**src/rtl/pipeline_test_sequencer_pkg.sv**
```systemverilog
// Shared types and constants for the pipeline CPU test sequencer.
package pipeline_test_sequencer_pkg;

    // Sequencer phases, in the order a test walks through them.
    typedef enum logic [2:0] {
        ST_IDLE   = 3'd0,
        ST_PRESET = 3'd1,
        ST_LOAD   = 3'd2,
        ST_RUN    = 3'd3,
        ST_CHECK  = 3'd4,
        ST_DONE   = 3'd5
    } seq_state_e;

    // Read latency (cycles) of the program ROM and the expected-value ROM.
    localparam int unsigned ROM_LAT = 1;

endpackage

```
**src/rtl/pipeline_test_sequencer_index_counter.sv**
```systemverilog
// seq_index_counter: loadable up-counter that stops at a limit.
//   clk, rst_n : clock, async active-low reset (count clears to 0)
//   load_i     : load start_i (has priority over en_i)
//   en_i       : advance by one unless already at limit_i
//   start_i    : value loaded on load_i
//   limit_i    : last index of the phase; the count holds there
//   cnt_o      : current index (registered)
//   last_c     : cnt_o == limit_i (combinational)
module seq_index_counter #(
    parameter int unsigned W = 8
) (
    input  logic         clk,
    input  logic         rst_n,
    input  logic         load_i,
    input  logic         en_i,
    input  logic [W-1:0] start_i,
    input  logic [W-1:0] limit_i,
    output logic [W-1:0] cnt_o,
    output logic         last_c
);

    logic [W-1:0] cnt_q;
    logic [W-1:0] cnt_d;

    assign last_c = (cnt_q == limit_i);
    assign cnt_o  = cnt_q;

    // Compare-equal termination: the count never wraps past the limit.
    always_comb begin
        cnt_d = cnt_q;
        if (load_i) begin
            cnt_d = start_i;
        end else if (en_i && !last_c) begin
            cnt_d = cnt_q + W'(1);
        end
    end

    always_ff @(posedge clk or negedge rst_n) begin
        if (!rst_n) begin
            cnt_q <= '0;
        end else begin
            cnt_q <= cnt_d;
        end
    end

endmodule

```
**src/rtl/pipeline_test_sequencer.sv**
```systemverilog
// Self-checking harness sequencer for the pipeline CPU: presets GPRs to
// their index, copies a program from ROM to instruction memory, runs the
// CPU out of reset for RUN_CYCLES clocks, then scans all GPRs against an
// expected-value ROM and reports the result.
//   clock, reset        : clock, async active-low reset
//   start               : one-cycle pulse, starts a test when idle
//   prog_addr/prog_data : program ROM port (data one cycle after address)
//   im_we/im_addr/im_wdata       : instruction memory write port
//   gpr_we/gpr_waddr/gpr_wdata   : GPR preset write port
//   gpr_raddr/gpr_rdata : GPR read port (combinational read)
//   exp_addr/exp_data   : expected ROM port (data one cycle after address)
//   cpu_reset           : active-low CPU reset, high only while running
//   busy/done/pass      : status; done and pass hold until the next start
//   fail_count          : mismatching registers (saturating)
//   first_fail          : lowest mismatching register, 0 when none
module pipeline_test_sequencer
    import pipeline_test_sequencer_pkg::*;
#(
    parameter int unsigned DATA_WIDTH = 32,
    parameter int unsigned REG_AW     = 5,
    parameter int unsigned IM_AW      = 8,
    parameter int unsigned PROG_LEN   = 11,
    parameter int unsigned RUN_CYCLES = 100,
    parameter int unsigned CNT_W      = 16
) (
    input  logic                  clock,
    input  logic                  reset,
    input  logic                  start,
    output logic [IM_AW-1:0]      prog_addr,
    input  logic [DATA_WIDTH-1:0] prog_data,
    output logic                  im_we,
    output logic [IM_AW-1:0]      im_addr,
    output logic [DATA_WIDTH-1:0] im_wdata,
    output logic                  gpr_we,
    output logic [REG_AW-1:0]     gpr_waddr,
    output logic [DATA_WIDTH-1:0] gpr_wdata,
    output logic [REG_AW-1:0]     gpr_raddr,
    input  logic [DATA_WIDTH-1:0] gpr_rdata,
    output logic [REG_AW-1:0]     exp_addr,
    input  logic [DATA_WIDTH-1:0] exp_data,
    output logic                  cpu_reset,
    output logic                  busy,
    output logic                  done,
    output logic                  pass,
    output logic [REG_AW-1:0]     fail_count,
    output logic [REG_AW-1:0]     first_fail
);

    localparam int unsigned       NUM_REGS  = 2 ** REG_AW;
    localparam logic [REG_AW-1:0] FIRST_REG = REG_AW'(1);
    localparam logic [REG_AW-1:0] LAST_REG  = REG_AW'(NUM_REGS - 1);
    localparam logic [IM_AW-1:0]  LAST_PROG = IM_AW'(PROG_LEN - 1);
    localparam logic [CNT_W-1:0]  LAST_RUN  = CNT_W'(RUN_CYCLES - 1);
    // exp_data is valid once exp_addr has moved ROM_LAT past the first index.
    localparam logic [REG_AW-1:0] CMP_FROM  = REG_AW'(1 + ROM_LAT);

    seq_state_e state_q, state_d;

    logic                  gpr_we_q, gpr_we_d;
    logic                  im_we_q, im_we_d;
    logic [IM_AW-1:0]      im_addr_q, im_addr_d;
    logic [REG_AW-1:0]     gpr_raddr_q, gpr_raddr_d;
    logic                  cpu_reset_q, cpu_reset_d;
    logic                  busy_q, busy_d;
    logic                  done_q, done_d;
    logic                  pass_q, pass_d;
    logic [REG_AW-1:0]     fail_count_q, fail_count_d;
    logic [REG_AW-1:0]     first_fail_q, first_fail_d;

    logic                  pre_load, pre_en, pre_last;
    logic                  ld_load, ld_en, ld_last;
    logic                  run_load, run_en, run_last;
    logic                  chk_load, chk_en, chk_last;
    logic [REG_AW-1:0]     pre_cnt;
    logic [IM_AW-1:0]      ld_cnt;
    logic [CNT_W-1:0]      unused_run_cnt;
    logic [REG_AW-1:0]     chk_cnt;

    // GPR preset index: 1..NUM_REGS-1, doubles as write address and data.
    seq_index_counter #(.W(REG_AW)) u_pre_cnt (
        .clk     (clock),
        .rst_n   (reset),
        .load_i  (pre_load),
        .en_i    (pre_en),
        .start_i (FIRST_REG),
        .limit_i (LAST_REG),
        .cnt_o   (pre_cnt),
        .last_c  (pre_last)
    );

    // Program ROM address: 0..PROG_LEN-1.
    seq_index_counter #(.W(IM_AW)) u_ld_cnt (
        .clk     (clock),
        .rst_n   (reset),
        .load_i  (ld_load),
        .en_i    (ld_en),
        .start_i ('0),
        .limit_i (LAST_PROG),
        .cnt_o   (ld_cnt),
        .last_c  (ld_last)
    );

    // CPU run-time counter: 0..RUN_CYCLES-1.
    seq_index_counter #(.W(CNT_W)) u_run_cnt (
        .clk     (clock),
        .rst_n   (reset),
        .load_i  (run_load),
        .en_i    (run_en),
        .start_i ('0),
        .limit_i (LAST_RUN),
        .cnt_o   (unused_run_cnt),
        .last_c  (run_last)
    );

    // Expected ROM address: 1..NUM_REGS-1.
    seq_index_counter #(.W(REG_AW)) u_chk_cnt (
        .clk     (clock),
        .rst_n   (reset),
        .load_i  (chk_load),
        .en_i    (chk_en),
        .start_i (FIRST_REG),
        .limit_i (LAST_REG),
        .cnt_o   (chk_cnt),
        .last_c  (chk_last)
    );

    // Next-state and registered-output logic.
    always_comb begin
        state_d      = state_q;
        gpr_we_d     = gpr_we_q;
        im_we_d      = im_we_q;
        im_addr_d    = im_addr_q;
        gpr_raddr_d  = gpr_raddr_q;
        cpu_reset_d  = 1'b0;
        busy_d       = busy_q;
        done_d       = done_q;
        pass_d       = pass_q;
        fail_count_d = fail_count_q;
        first_fail_d = first_fail_q;
        pre_load     = 1'b0;
        pre_en       = 1'b0;
        ld_load      = 1'b0;
        ld_en        = 1'b0;
        run_load     = 1'b0;
        run_en       = 1'b0;
        chk_load     = 1'b0;
        chk_en       = 1'b0;

        unique case (state_q)
            ST_IDLE: begin
                if (start) begin
                    state_d      = ST_PRESET;
                    busy_d       = 1'b1;
                    done_d       = 1'b0;
                    pass_d       = 1'b0;
                    fail_count_d = '0;
                    first_fail_d = '0;
                    pre_load     = 1'b1;
                    gpr_we_d     = 1'b1;
                end
            end

            ST_PRESET: begin
                pre_en = 1'b1;
                if (pre_last) begin
                    state_d  = ST_LOAD;
                    gpr_we_d = 1'b0;
                    ld_load  = 1'b1;
                end
            end

            // The write trails the ROM address by one cycle; the last write
            // is the one whose address caught up with the held last address.
            ST_LOAD: begin
                ld_en     = 1'b1;
                im_we_d   = 1'b1;
                im_addr_d = ld_cnt;
                if (ld_last && im_we_q && (im_addr_q == ld_cnt)) begin
                    state_d     = ST_RUN;
                    im_we_d     = 1'b0;
                    run_load    = 1'b1;
                    cpu_reset_d = 1'b1;
                end
            end

            ST_RUN: begin
                run_en      = 1'b1;
                cpu_reset_d = 1'b1;
                if (run_last) begin
                    state_d     = ST_CHECK;
                    cpu_reset_d = 1'b0;
                    chk_load    = 1'b1;
                end
            end

            // gpr_raddr trails exp_addr by one cycle so both data arrive together.
            ST_CHECK: begin
                chk_en      = 1'b1;
                gpr_raddr_d = chk_cnt;
                if (chk_cnt >= CMP_FROM) begin
                    if (exp_data != gpr_rdata) begin
                        if (fail_count_q != '1) begin
                            fail_count_d = fail_count_q + REG_AW'(1);
                        end
                        if (first_fail_q == '0) begin
                            first_fail_d = gpr_raddr_q;
                        end
                    end
                    if (chk_last && (gpr_raddr_q == chk_cnt)) begin
                        state_d = ST_DONE;
                    end
                end
            end

            ST_DONE: begin
                state_d = ST_IDLE;
                busy_d  = 1'b0;
                done_d  = 1'b1;
                pass_d  = (fail_count_q == '0);
            end

            default: begin
                state_d = ST_IDLE;
            end
        endcase
    end

    always_ff @(posedge clock or negedge reset) begin
        if (!reset) begin
            state_q      <= ST_IDLE;
            gpr_we_q     <= 1'b0;
            im_we_q      <= 1'b0;
            im_addr_q    <= '0;
            gpr_raddr_q  <= '0;
            cpu_reset_q  <= 1'b0;
            busy_q       <= 1'b0;
            done_q       <= 1'b0;
            pass_q       <= 1'b0;
            fail_count_q <= '0;
            first_fail_q <= '0;
        end else begin
            state_q      <= state_d;
            gpr_we_q     <= gpr_we_d;
            im_we_q      <= im_we_d;
            im_addr_q    <= im_addr_d;
            gpr_raddr_q  <= gpr_raddr_d;
            cpu_reset_q  <= cpu_reset_d;
            busy_q       <= busy_d;
            done_q       <= done_d;
            pass_q       <= pass_d;
            fail_count_q <= fail_count_d;
            first_fail_q <= first_fail_d;
        end
    end

    assign prog_addr  = ld_cnt;
    assign im_we      = im_we_q;
    assign im_addr    = im_addr_q;
    // ROM data arrives in the write cycle itself, so it is forwarded, not
    // re-registered; gating keeps the bus at 0 outside writes.
    assign im_wdata   = im_we_q ? prog_data : '0;
    assign gpr_we     = gpr_we_q;
    assign gpr_waddr  = pre_cnt;
    assign gpr_wdata  = DATA_WIDTH'(pre_cnt);
    assign gpr_raddr  = gpr_raddr_q;
    assign exp_addr   = chk_cnt;
    assign cpu_reset  = cpu_reset_q;
    assign busy       = busy_q;
    assign done       = done_q;
    assign pass       = pass_q;
    assign fail_count = fail_count_q;
    assign first_fail = first_fail_q;

endmodule

```
**config.mk**
```make
export PLATFORM = asap7
export DESIGN_NAME = pipeline_test_sequencer
export DESIGN_NICKNAME = d
export VERILOG_FILES = /design/src/rtl/pipeline_test_sequencer_pkg.sv /design/src/rtl/pipeline_test_sequencer_index_counter.sv /design/src/rtl/pipeline_test_sequencer.sv
export SDC_FILE = /design/constraint.sdc
export NUM_CORES = 1
export LEC_CHECK = 0
export ABC_CLOCK_PERIOD_IN_PS = 780
export BUFFER_PORTS_ARGS = -buffer_cell BUFx2_ASAP7_75t_R
export CAP_MARGIN = 20
export CORE_UTILIZATION = 53
export CORNER = TC
export DETAILED_ROUTE_END_ITERATION = 12
export GPL_TIMING_DRIVEN = 0
export PLACE_DENSITY_LB_ADDON = 0.05
export SYNTH_ARGS = -nofsm -noshare
export SYNTH_HDL_FRONTEND = slang
export SYNTH_SLANG_ARGS = --single-unit
```
**constraint.sdc**
```tcl
# times in ps, capacitances in fF
create_clock -name clock -period 780 [get_ports clock]
set_input_delay 39 -clock clock [delete_from_list [all_inputs] [get_ports clock]]
set_output_delay 39 -clock clock [all_outputs]
set_load 1 [all_outputs]
```
==> results of run 1 <==
[cells by family (layout without fill, tap and decap cells)]
logic type,count (synthesis),in the layout,share of synthesized area
AND/OR/NAND/NOR,191,191,0.273
buffers and inverters,111,309,0.100
AO/OA/AOI/OAI,67,67,0.116
flip-flops,66,66,0.387
XOR/XNOR,49,49,0.122
other,2,93,0.00135
[where the power goes]
part | switching, uW | internal (uW) | total [uW]
registers | 0 | 62.8 | 62.8
clock network | 35.4 | 36.8 | 72.2
logic | 10.1 | 14.3 | 24.5
total | 45.5 | 114 | 160
[flip-flops by register name, summed over array words and instances, names as in the netlist]
| name | flops |
|---|---|
| busy | 1 |
| fail_count | 5 |
| state_q | 3 |
| first_fail | 5 |
| done | 1 |
| u_pre_cnt.cnt_o | 5 |
| pass | 1 |
| u_ld_cnt.cnt_o | 8 |
| gpr_we | 1 |
| u_chk_cnt.cnt_o | 5 |
| gpr_raddr | 5 |
| im_addr | 8 |
| im_we | 1 |
| u_run_cnt.cnt_o | 16 |
| cpu_reset | 1 |
[worst register-to-register path, stage by stage, from the launching register on]
cell and delay (ps):
DFFASRHQNx1 84, OR5x1 66, OR4x1 48, OR4x1 52, OR3x1 41, XNOR2x1 26, AOI21x1 13
[through the flow]
step                      area, um^2  setup slack, ps  power, uW  std cells   util
after floorplan                 68.6              450       77.6        577      -
after global placement          84.2              436       88.7        839  0.711
after detailed placement        84.2              434       89.1        839  0.711
after CTS                       85.9              432        160        855  0.725
after global routing            85.9              420        165        855  0.725
final                           85.9              431        160        855  0.725
[synthesized netlist by cell type (2+ instances only)]
| cell type | count |
|---|---|
| BUFx2 | 49 |
| AND4x1 | 12 |
| XOR2x2 | 34 |
| OR5x1 | 7 |
| OA21x2 | 22 |
| AO221x1 | 2 |
| INVx1 | 58 |
| AND2x2 | 43 |
| NOR2x1 | 14 |
| AND5x1 | 6 |
| XNOR2x2 | 14 |
| AO32x1 | 2 |
| NOR3x1 | 2 |
| AND3x1 | 20 |
| OAI21x1 | 11 |
| DFFASRHQNx1 | 66 |
| AO21x1 | 9 |
| NAND2x1 | 27 |
| OA211x2 | 8 |
| OR3x1 | 34 |
| INVx2 | 2 |
| OR2x2 | 9 |
| AOI21x1 | 9 |
| OR4x1 | 17 |
[routing by layer]
| metal | vias to the layer above | global-route usage | wire, um |
|---|---|---|---|
| M1 | 2061 | - | - |
| M2 | 2767 | 0.219 | 472 |
| M3 | 393 | 0.202 | 694 |
| M4 | 140 | 0.0500 | 188 |
| M5 | 0 | 0.0492 | 101 |
| M6 | 0 | 0 | 0 |
| M7 | - | 0 | 0 |
[cell type report]
| type | count | area [um^2] | share of cell area |
|---|---|---|---|
| clock buffer | 15 | 1.62 | 0.0188 |
| sequential | 66 | 25.0 | 0.291 |
| buffer | 51 | 3.81 | 0.0443 |
| tie | 93 | 4.07 | 0.0474 |
| timing repair buffer | 182 | 13.3 | 0.154 |
| tap | 80 | 2.33 | 0.0272 |
| inverter | 60 | 2.65 | 0.0309 |
| clock inverter | 1 | 0.0729 | 0.000849 |
| multi-input combinational | 307 | 33.0 | 0.385 |
[worst max path at each step]
stage	startpoint	end	slack, ps	cells past startpoint
2_1_floorplan	u_run_cnt.cnt_o[0]	u_run_cnt.cnt_o[15]	450	6
3_3_place_gp	u_run_cnt.cnt_o[0]	u_run_cnt.cnt_o[15]	436	6
3_5_place_dp	u_run_cnt.cnt_o[0]	u_run_cnt.cnt_o[15]	434	6
4_1_cts	u_run_cnt.cnt_o[0]	u_run_cnt.cnt_o[15]	432	6
5_1_grt	u_run_cnt.cnt_o[0]	u_run_cnt.cnt_o[15]	420	6
6_report	u_run_cnt.cnt_o[0]	u_run_cnt.cnt_o[15]	431	6
==> flow_summary.json, run 1 <==
{
  "postCtsHoldBufs": 0,
  "grt_pass1_wl_um": 2320,
  "clk_root_buffer_cell": "BUFx4",
  "syn_to_final_growth_pct": 32.9,
  "status": "complete, no violations",
  "placementRows": 40,
  "async_flop_share": 1.00,
  "rr_endpoint": "u_run_cnt.cnt_o[15]",
  "syn_area_um2": 64.6,
  "final_common_cell": "BUFx2",
  "fin_skew_ps": 4.54,
  "clock_path_buffers": 2,
  "peakVddDrop_mv": 1.15,
  "rr_worst_depth": 6,
  "clock.fmax_mhz": 2860,
  "yosysUniqueCellTypes": 33,
  "critPathBufInv": 0,
  "final_cell_mix": "235 x BUFx2, 66 x DFFASRHQNx1, 66 x TIEHIx1",
  "rsz0062_at_grt": "false",
  "routed_wl_um": 1460,
  "max_stage_delay_ps": 84,
  "vias_per_cell": 6.27,
  "slowest_stage": "DFFASRHQNx1",
  "cts_tree": "done",
  "synth_top_area_frac": 0.387,
  "r2r_slack_ps": 431,
  "globalplace.congestion": 0.575,
  "slew_viol_final": 0,
  "cts_setup_buffers": 0,
  "crit_path_start_kind": "flip-flop",
  "antennaDiodeCount": 0,
  "cap_violations": 0,
  "grt_max_degree": 67,
  "die_w_um": 13.0,
  "synthFlopType": "DFFASRHQNx1",
  "p_leak_uw": 0.0811,
  "drt_iter0_drc": 106,
  "synth_area_leaders": "DFFASRHQNx1 39%, XOR2x2 8.4%, AND2x2 5.8%",
  "fill_cells": 660,
  "layout_min_cycle_time_ps": 349,
  "clkSlewWorstSetupHoldPaths_ps": 22,
  "ys_ff_latch": 66,
  "cts_sinks": 66,
  "die_h_um": 13.0,
  "die-area_um2": 170,
  "synth_seq_area_share": 0.387,
  "cp-end-kind": "flip-flop",
  "critPathTopFamily": "simple AND/OR/NAND/NOR gates",
  "drt-wirelength-per-cell_um": 1.70,
  "setup_viol": 0,
  "core_area_um2": 118,
  "worstMarginPinSlew_ps": 284,
  "pwr_density_cell_mw_per_mm2": 1860,
  "yosys_warnings": 1,
  "tns_ps": 0,
  "first_pass_iters": 4,
  "hp-class": "input port to asynchronous set/reset pin",
  "start_util": 0.546,
  "drive_gt1_frac": 0.493,
  "required_ps": 823,
  "h-tree-depth": 3,
  "vias": 5361,
  "ioPinCount": 210,
  "synth_area_per_cell_um2": 0.133,
  "timing.critical_path.cells": "OR5x1, OR4x1, OR4x1, OR3x1, XNOR2x1, AOI21x1",
  "path_common_cell": "OR4x1",
  "cts_resized": 0,
  "fin_crit_sh": 0.448,
  "grt-ovfl-total": 0,
  "grt_usage": 0.105,
  "hold_viol": 0,
  "crit_arrival_ps": 392,
  "numCtsBuffers": 9,
  "cp_max_fo": 6,
  "drc_errors": 0,
  "syn-instance-count": 486,
  "fin_nets": 869,
  "grt_pass1_vias": 5188,
  "ant_nets": 0,
  "whs_ps": 32.3,
  "clkLatencyLatePin_ps": 63,
  "port_buffers": 182,
  "max_slew_margin": 0.112,
  "rr_startpoint": "u_run_cnt.cnt_o[0]",
  "hpwl_um": 1190,
  "crit_type": "flip-flop to flip-flop",
  "yosysTopAreaCell": "DFFASRHQNx1"
}
(Power assumes the default switching activity.)
==> run 2: changes to the inputs <==
ABC_AREA = 1   (was not set)
ABC_CLOCK_PERIOD_IN_PS = 315   (was 780)
CORE_UTILIZATION = 48   (was 53)
clock period = 315 ps   (was 780 ps; I/O delays follow)
==> flow_summary.json, run 2 <==
{
  "die-area_um2": 224,
  "synth_area_per_cell_um2": 0.125,
  "routed-wl-m3_um": 837,
  "drt_iter0_drc": 59,
  "required_ps": 361,
  "yosysMostFrequentCell": "NAND2x1",
  "die_w_um": 15.0,
  "critPathBufInv": 2,
  "drc_errors": 0,
  "syn_area_um2": 80.9,
  "ys_ff_latch": 66,
  "whs_ps": 14.3,
  "timing.critical_path.cells": "NOR2x2, AND3x1, NAND2x1, INVx1, AOI21x1, BUFx6f, AND4x1, OA21x2",
  "rr_worst_depth": 8,
  "syn-instance-count": 648,
  "rsz0062_at_grt": "false",
  "die_h_um": 15.0,
  "fin_nets": 1039,
  "synth_common_cells": "96 x NAND2x1, 77 x NOR2x1, 75 x INVx1",
  "ioPinCount": 210,
  "dr_wl_m4_um": 183,
  "first_pass_iters": 3,
  "pwr_density_cell_mw_per_mm2": 13500,
  "grt_max_degree": 67,
  "drt-wirelength-per-cell_um": 1.61,
  "fin_skew_ps": 5.66,
  "clock_path_buffers": 2,
  "critPathTopFamily": "simple AND/OR/NAND/NOR gates",
  "hp-start": "start",
  "cp-end-kind": "flip-flop",
  "setup_viol": 0,
  "hold_viol": 0,
  "regArea_um2": 25.0,
  "clock.fmax_mhz": 3330,
  "start_util": 0.494,
  "crit_path_start_kind": "flip-flop",
  "synthFlopType": "DFFASRHQNx1",
  "vias": 5999,
  "grt_usage": 0.0901,
  "async_flop_share": 1.00,
  "fin_crit_sh": 0.953,
  "hp-class": "input port to flip-flop",
  "peakVddDrop_mv": 4.21,
  "max_stage_delay_ps": 78,
  "yosysUniqueCellTypes": 39,
  "max_slew_margin": 0.689,
  "core_area_um2": 164,
  "synth_seq_area_share": 0.309,
  "grt-ovfl-total": 0,
  "crit_start": "u_run_cnt.cnt_o[0]",
  "slew_viol_final": 0,
  "numCtsBuffers": 9,
  "clkLatencyLatePin_ps": 64,
  "port_buffers": 182,
  "routed_wl_um": 1670,
  "layout_min_cycle_time_ps": 300,
  "cap_violations": 0,
  "antennaDiodeCount": 0,
  "worstMarginPinSlew_ps": 99.5,
  "cts_sinks": 66,
  "rr_endpoint": "u_run_cnt.cnt_o[8]",
  "largest_reg_flops": 16,
  "m2Wirelength_um": 565,
  "final_cell_mix": "226 x BUFx2, 96 x NAND2x1, 77 x NOR2x1",
  "r2r_slack_ps": 15,
  "multiInputGateArea_um2": 48.7,
  "h-tree-depth": 3,
  "globalplace.congestion": 0.554,
  "grt_pass1_wl_um": 2690,
  "synth_area_leaders": "DFFASRHQNx1 31%, NAND2x1 10%, NOR2x1 8.3%",
  "hold_depth": 4,
  "crit_type": "flip-flop to flip-flop",
  "tns_ps": 0,
  "cp-endpoint": "u_run_cnt.cnt_o[8]",
  "fill_cells": 920,
  "rr_startpoint": "u_run_cnt.cnt_o[0]",
  "cts_tree": "done",
  "clk_root_buffer_cell": "BUFx4",
  "vias_per_cell": 5.77,
  "slowest_stage": "DFFASRHQNx1",
  "crit_arrival_ps": 346,
  "clkSlewWorstSetupHoldPaths_ps": 23,
  "cp_max_fo": 10,
  "hpwl_um": 1400,
  "p_leak_uw": 0.0795,
  "placementRows": 47,
  "yosysTopAreaCell": "DFFASRHQNx1",
  "drive_gt1_frac": 0.436,
  "final_common_cell": "BUFx2",
  "yosys_warnings": 1,
  "synth_top_area_frac": 0.309,
  "cp.depth": 8,
  "status": "complete, no violations",
  "syn_to_final_growth_pct": 28.2,
  "ant_nets": 0,
  "grt_pass1_vias": 5969
}
==> run 2: changes by cell type after synthesis, moves of 17 or more <==
| cell | before | now |
|---|---|---|
| NAND2x1 | 27 | 96 |
| INVx1 | 58 | 75 |
| AO21x1 | 9 | 29 |
| XNOR2x2 | 14 | 35 |
| OR3x1 | 34 | 7 |
| NOR2x1 | 14 | 77 |
==> run 2: worst register-to-register path, stage by stage (launching register included) <==
cell and delay, ps:
DFFASRHQNx1 78, NOR2x2 26, AND3x1 22, NAND2x1 19, INVx1 17, AOI21x1 33, BUFx6f 35, AND4x1 32
OA21x2 22
==> run 2: area by class of cell <==
type | count | area share
inverters | 84 | 0.0378
clock buffers | 13 | 0.0152
well taps | 94 | 0.0264
multi-input cells | 454 | 0.469
clock inverters | 3 | 0.00225
plain buffers | 42 | 0.0312
tie cells | 93 | 0.0392
flip-flops and latches | 66 | 0.241
repair buffers | 190 | 0.138
==> run 2: kinds of logic (layout without fill, tap and decap cells) <==
family,after synthesis,count (layout),synth area share
and+or+nand+nor,299,299,0.347
buffers and inverters,126,332,0.0885
AOI/OAI and AO/OA,79,79,0.104
xor gates and xnor gates,76,76,0.151
DFF,66,66,0.309
other,2,93,0.00108
==> run 2: timing repair <==
item	4_1_cts	5_1_grt
setup endpoints to repair	0	1
hold buffers	1	4
endpoints found under the hold margin	1	20
setup buffers	0	1
resized for setup	0	0
==> run 2: how the worst min path moves through the flow <==
stage	slack, ps	to
floorplan	-5	busy
global placement	63	u_run_cnt.cnt_o[12]
detailed placement	64	u_run_cnt.cnt_o[12]
CTS	13	u_pre_cnt.cnt_o[3]
global route	12	u_pre_cnt.cnt_o[3]
finish	14	u_pre_cnt.cnt_o[3]
==> run 2: power breakdown <==
| group | switching (uW) | internal [uW] |
|---|---|---|
| Sequential | 79.0 | 289 |
| Clock | 91.5 | 95.3 |
| Combinational | 440 | 409 |
==> run 2: routing by layer <==
| layer | global-route usage | vias to the layer above | part of all wire |
|---|---|---|---|
| M1 | - | 2473 | - |
| M2 | 0.172 | 3068 | 0.34 |
| M3 | 0.190 | 358 | 0.50 |
| M4 | 0.0435 | 100 | 0.11 |
| M5 | 0.0349 | 0 | 0.049 |
| M6 | 0 | 0 | 0 |
| M7 | 0 | - | 0 |
==> run 2: through the flow <==
| step | area [um^2] | worst slack, ps | util | total power (uW) | cells |
|---|---|---|---|---|---|
| 6_report | 104 | 14.8 | 0.633 | 1400 | 1039 |
| 5_1_grt | 104 | 0.567 | 0.633 | 1460 | 1039 |
| 4_1_cts | 103 | 14.0 | 0.628 | 1410 | 1032 |
| 3_5_place_dp | 101 | 11.4 | 0.616 | 1220 | 1015 |
| 3_3_place_gp | 101 | 12.8 | 0.616 | 1210 | 1015 |
| 2_1_floorplan | 84.9 | 33.0 | - | 1020 | 739 |
==> run 3: changes to the inputs <==
CORE_MARGIN = 1.2   (was not set)
RECOVER_POWER = 100   (was not set)
==> flow_summary.json, run 3 (synthesized netlist as in run 2, its figures left out) <==
{
  "die_h_um": 15.4,
  "postCtsHoldBufs": 1,
  "cap_violations": 0,
  "layout_min_cycle_time_ps": 303,
  "rr_startpoint": "state_q[0]",
  "cts_resized": 0,
  "setup_viol": 0,
  "hpwl_um": 1440,
  "grt_usage": 0.0878,
  "status": "complete, no violations",
  "grt_pass1_wl_um": 2700,
  "core_area_um2": 164,
  "p_int_uw": 763,
  "clockPowerShare": 0.123,
  "fin_nets": 1038,
  "cp-end-kind": "flip-flop",
  "cts_sinks": 66,
  "drive_gt1_frac": 0.432,
  "whs_endpoint": "u_pre_cnt.cnt_o[3]",
  "antennaDiodeCount": 0,
  "grt-ovfl-total": 0,
  "worstMarginPinSlew_ps": 141,
  "clk_root_buffer_cell": "BUFx4",
  "clkLatencyLatePin_ps": 64,
  "placementRows": 47,
  "required_ps": 361,
  "syn_to_final_growth_pct": 27.2,
  "fin_crit_sh": 0.961,
  "hold_depth": 4,
  "cp_max_fo": 10,
  "combPwrFrac": 0.610,
  "rr_worst_depth": 7,
  "crit_type": "flip-flop to flip-flop",
  "r2r_slack_ps": 12,
  "largest_reg_flops": 16,
  "hp-start": "start",
  "pre_cts_ws_ps": 10.7,
  "final_cell_mix": "229 x BUFx2, 96 x NAND2x1, 77 x INVx1, 77 x NOR2x1",
  "max_slew_margin": 0.559,
  "die_w_um": 15.4,
  "cts_setup_buffers": 0,
  "crit_arrival_ps": 349,
  "p_leak_uw": 0.0780,
  "h-tree-depth": 3,
  "drt_iter0_drc": 72,
  "final_common_cell": "BUFx2",
  "rsz0062_at_grt": "false",
  "numCtsBuffers": 9,
  "tns_ps": 0,
  "rr_endpoint": "u_run_cnt.cnt_o[8]",
  "ioPinCount": 210,
  "first_pass_iters": 4,
  "globalplace.congestion": 0.552,
  "routed_wl_um": 1690,
  "cts_tree": "done",
  "clock.fmax_mhz": 3300,
  "hp-class": "input port to flip-flop",
  "hold_viol": 0,
  "peakVddDrop_mv": 4.05,
  "whs_ps": 14.0,
  "grt_pass1_vias": 6014,
  "ant_nets": 0,
  "clkSlewWorstSetupHoldPaths_ps": 23,
  "start_util": 0.494,
  "die-area_um2": 237,
  "p_switching_uw": 614,
  "vias": 6061,
  "slew_viol_final": 0,
  "crit_path_start_kind": "flip-flop",
  "seqPwrFrac": 0.267,
  "drc_errors": 0,
  "worst_slack_ps": 12.4,
  "p_sw_frac": 0.446,
  "vias_per_cell": 5.84,
  "pwr_density_cell_mw_per_mm2": 13400,
  "clock_path_buffers": 2,
  "drt-wirelength-per-cell_um": 1.63,
  "fin_skew_ps": 5.20,
  "port_buffers": 182,
  "fin_total_pwr_uw": 1380,
  "grt_max_degree": 67
}
[run 3: power by group through the flow]
stage	Clock [uW]	Combinational, uW	Sequential (uW)
after floorplan	0	652	366
after global placement	0	839	373
after detailed placement	0	846	375
after CTS	174	849	369
after global routing	182	886	374
final	170	840	367
[run 3: metal layers]
| layer | global-route usage | vias up | wire [um] |
|---|---|---|---|
| M1 | - | 2471 | - |
| M2 | 0.167 | 3145 | 566 |
| M3 | 0.182 | 344 | 827 |
| M4 | 0.0436 | 101 | 207 |
| M5 | 0.0361 | 0 | 88 |
| M6 | 0 | 0 | 0 |
| M7 | 0 | - | 0 |
[run 3: area by class of cell]
| class | count | area (um^2) |
|---|---|---|
| Timing Repair Buffer | 189 | 13.8 |
| Clock buffer | 10 | 1.12 |
| Tap cell | 94 | 2.74 |
| Buffer | 42 | 3.15 |
| Clock inverter | 6 | 0.481 |
| Fill cell | 936 | 60.9 |
| Multi-Input combinational cell | 454 | 48.6 |
| Sequential cell | 66 | 25.0 |
| Tie cell | 93 | 4.07 |
| Inverter | 84 | 3.89 |
[run 3: worst max-delay path by stage]
stage	startpoint	end	slack, ps	depth (start not counted)
2_1_floorplan	u_ld_cnt.cnt_o[1]	u_run_cnt.cnt_o[11]	33	8
3_3_place_gp	u_run_cnt.cnt_o[1]	u_run_cnt.cnt_o[5]	13	8
3_5_place_dp	u_run_cnt.cnt_o[0]	u_run_cnt.cnt_o[5]	11	8
4_1_cts	u_run_cnt.cnt_o[0]	u_run_cnt.cnt_o[8]	12	8
5_1_grt	u_run_cnt.cnt_o[1]	u_run_cnt.cnt_o[5]	0.6	8
6_report	state_q[0]	u_run_cnt.cnt_o[8]	12	7
[run 3: metrics by stage]
step | instance area, um^2 | utilization | std cells
2_1_floorplan | 84.9 | - | 739
3_3_place_gp | 101 | 0.616 | 1015
3_5_place_dp | 101 | 0.616 | 1015
4_1_cts | 103 | 0.626 | 1032
5_1_grt | 103 | 0.628 | 1038
6_report | 103 | 0.628 | 1038
[run 3: critical path, stage by stage, from the launching register on]
cell	delay [ps]
DFFASRHQNx1	71
INVx1	30
AND3x1	45
INVx1	17
AOI21x1	33
BUFx6f	34
AND4x1	31
OA21x2	22
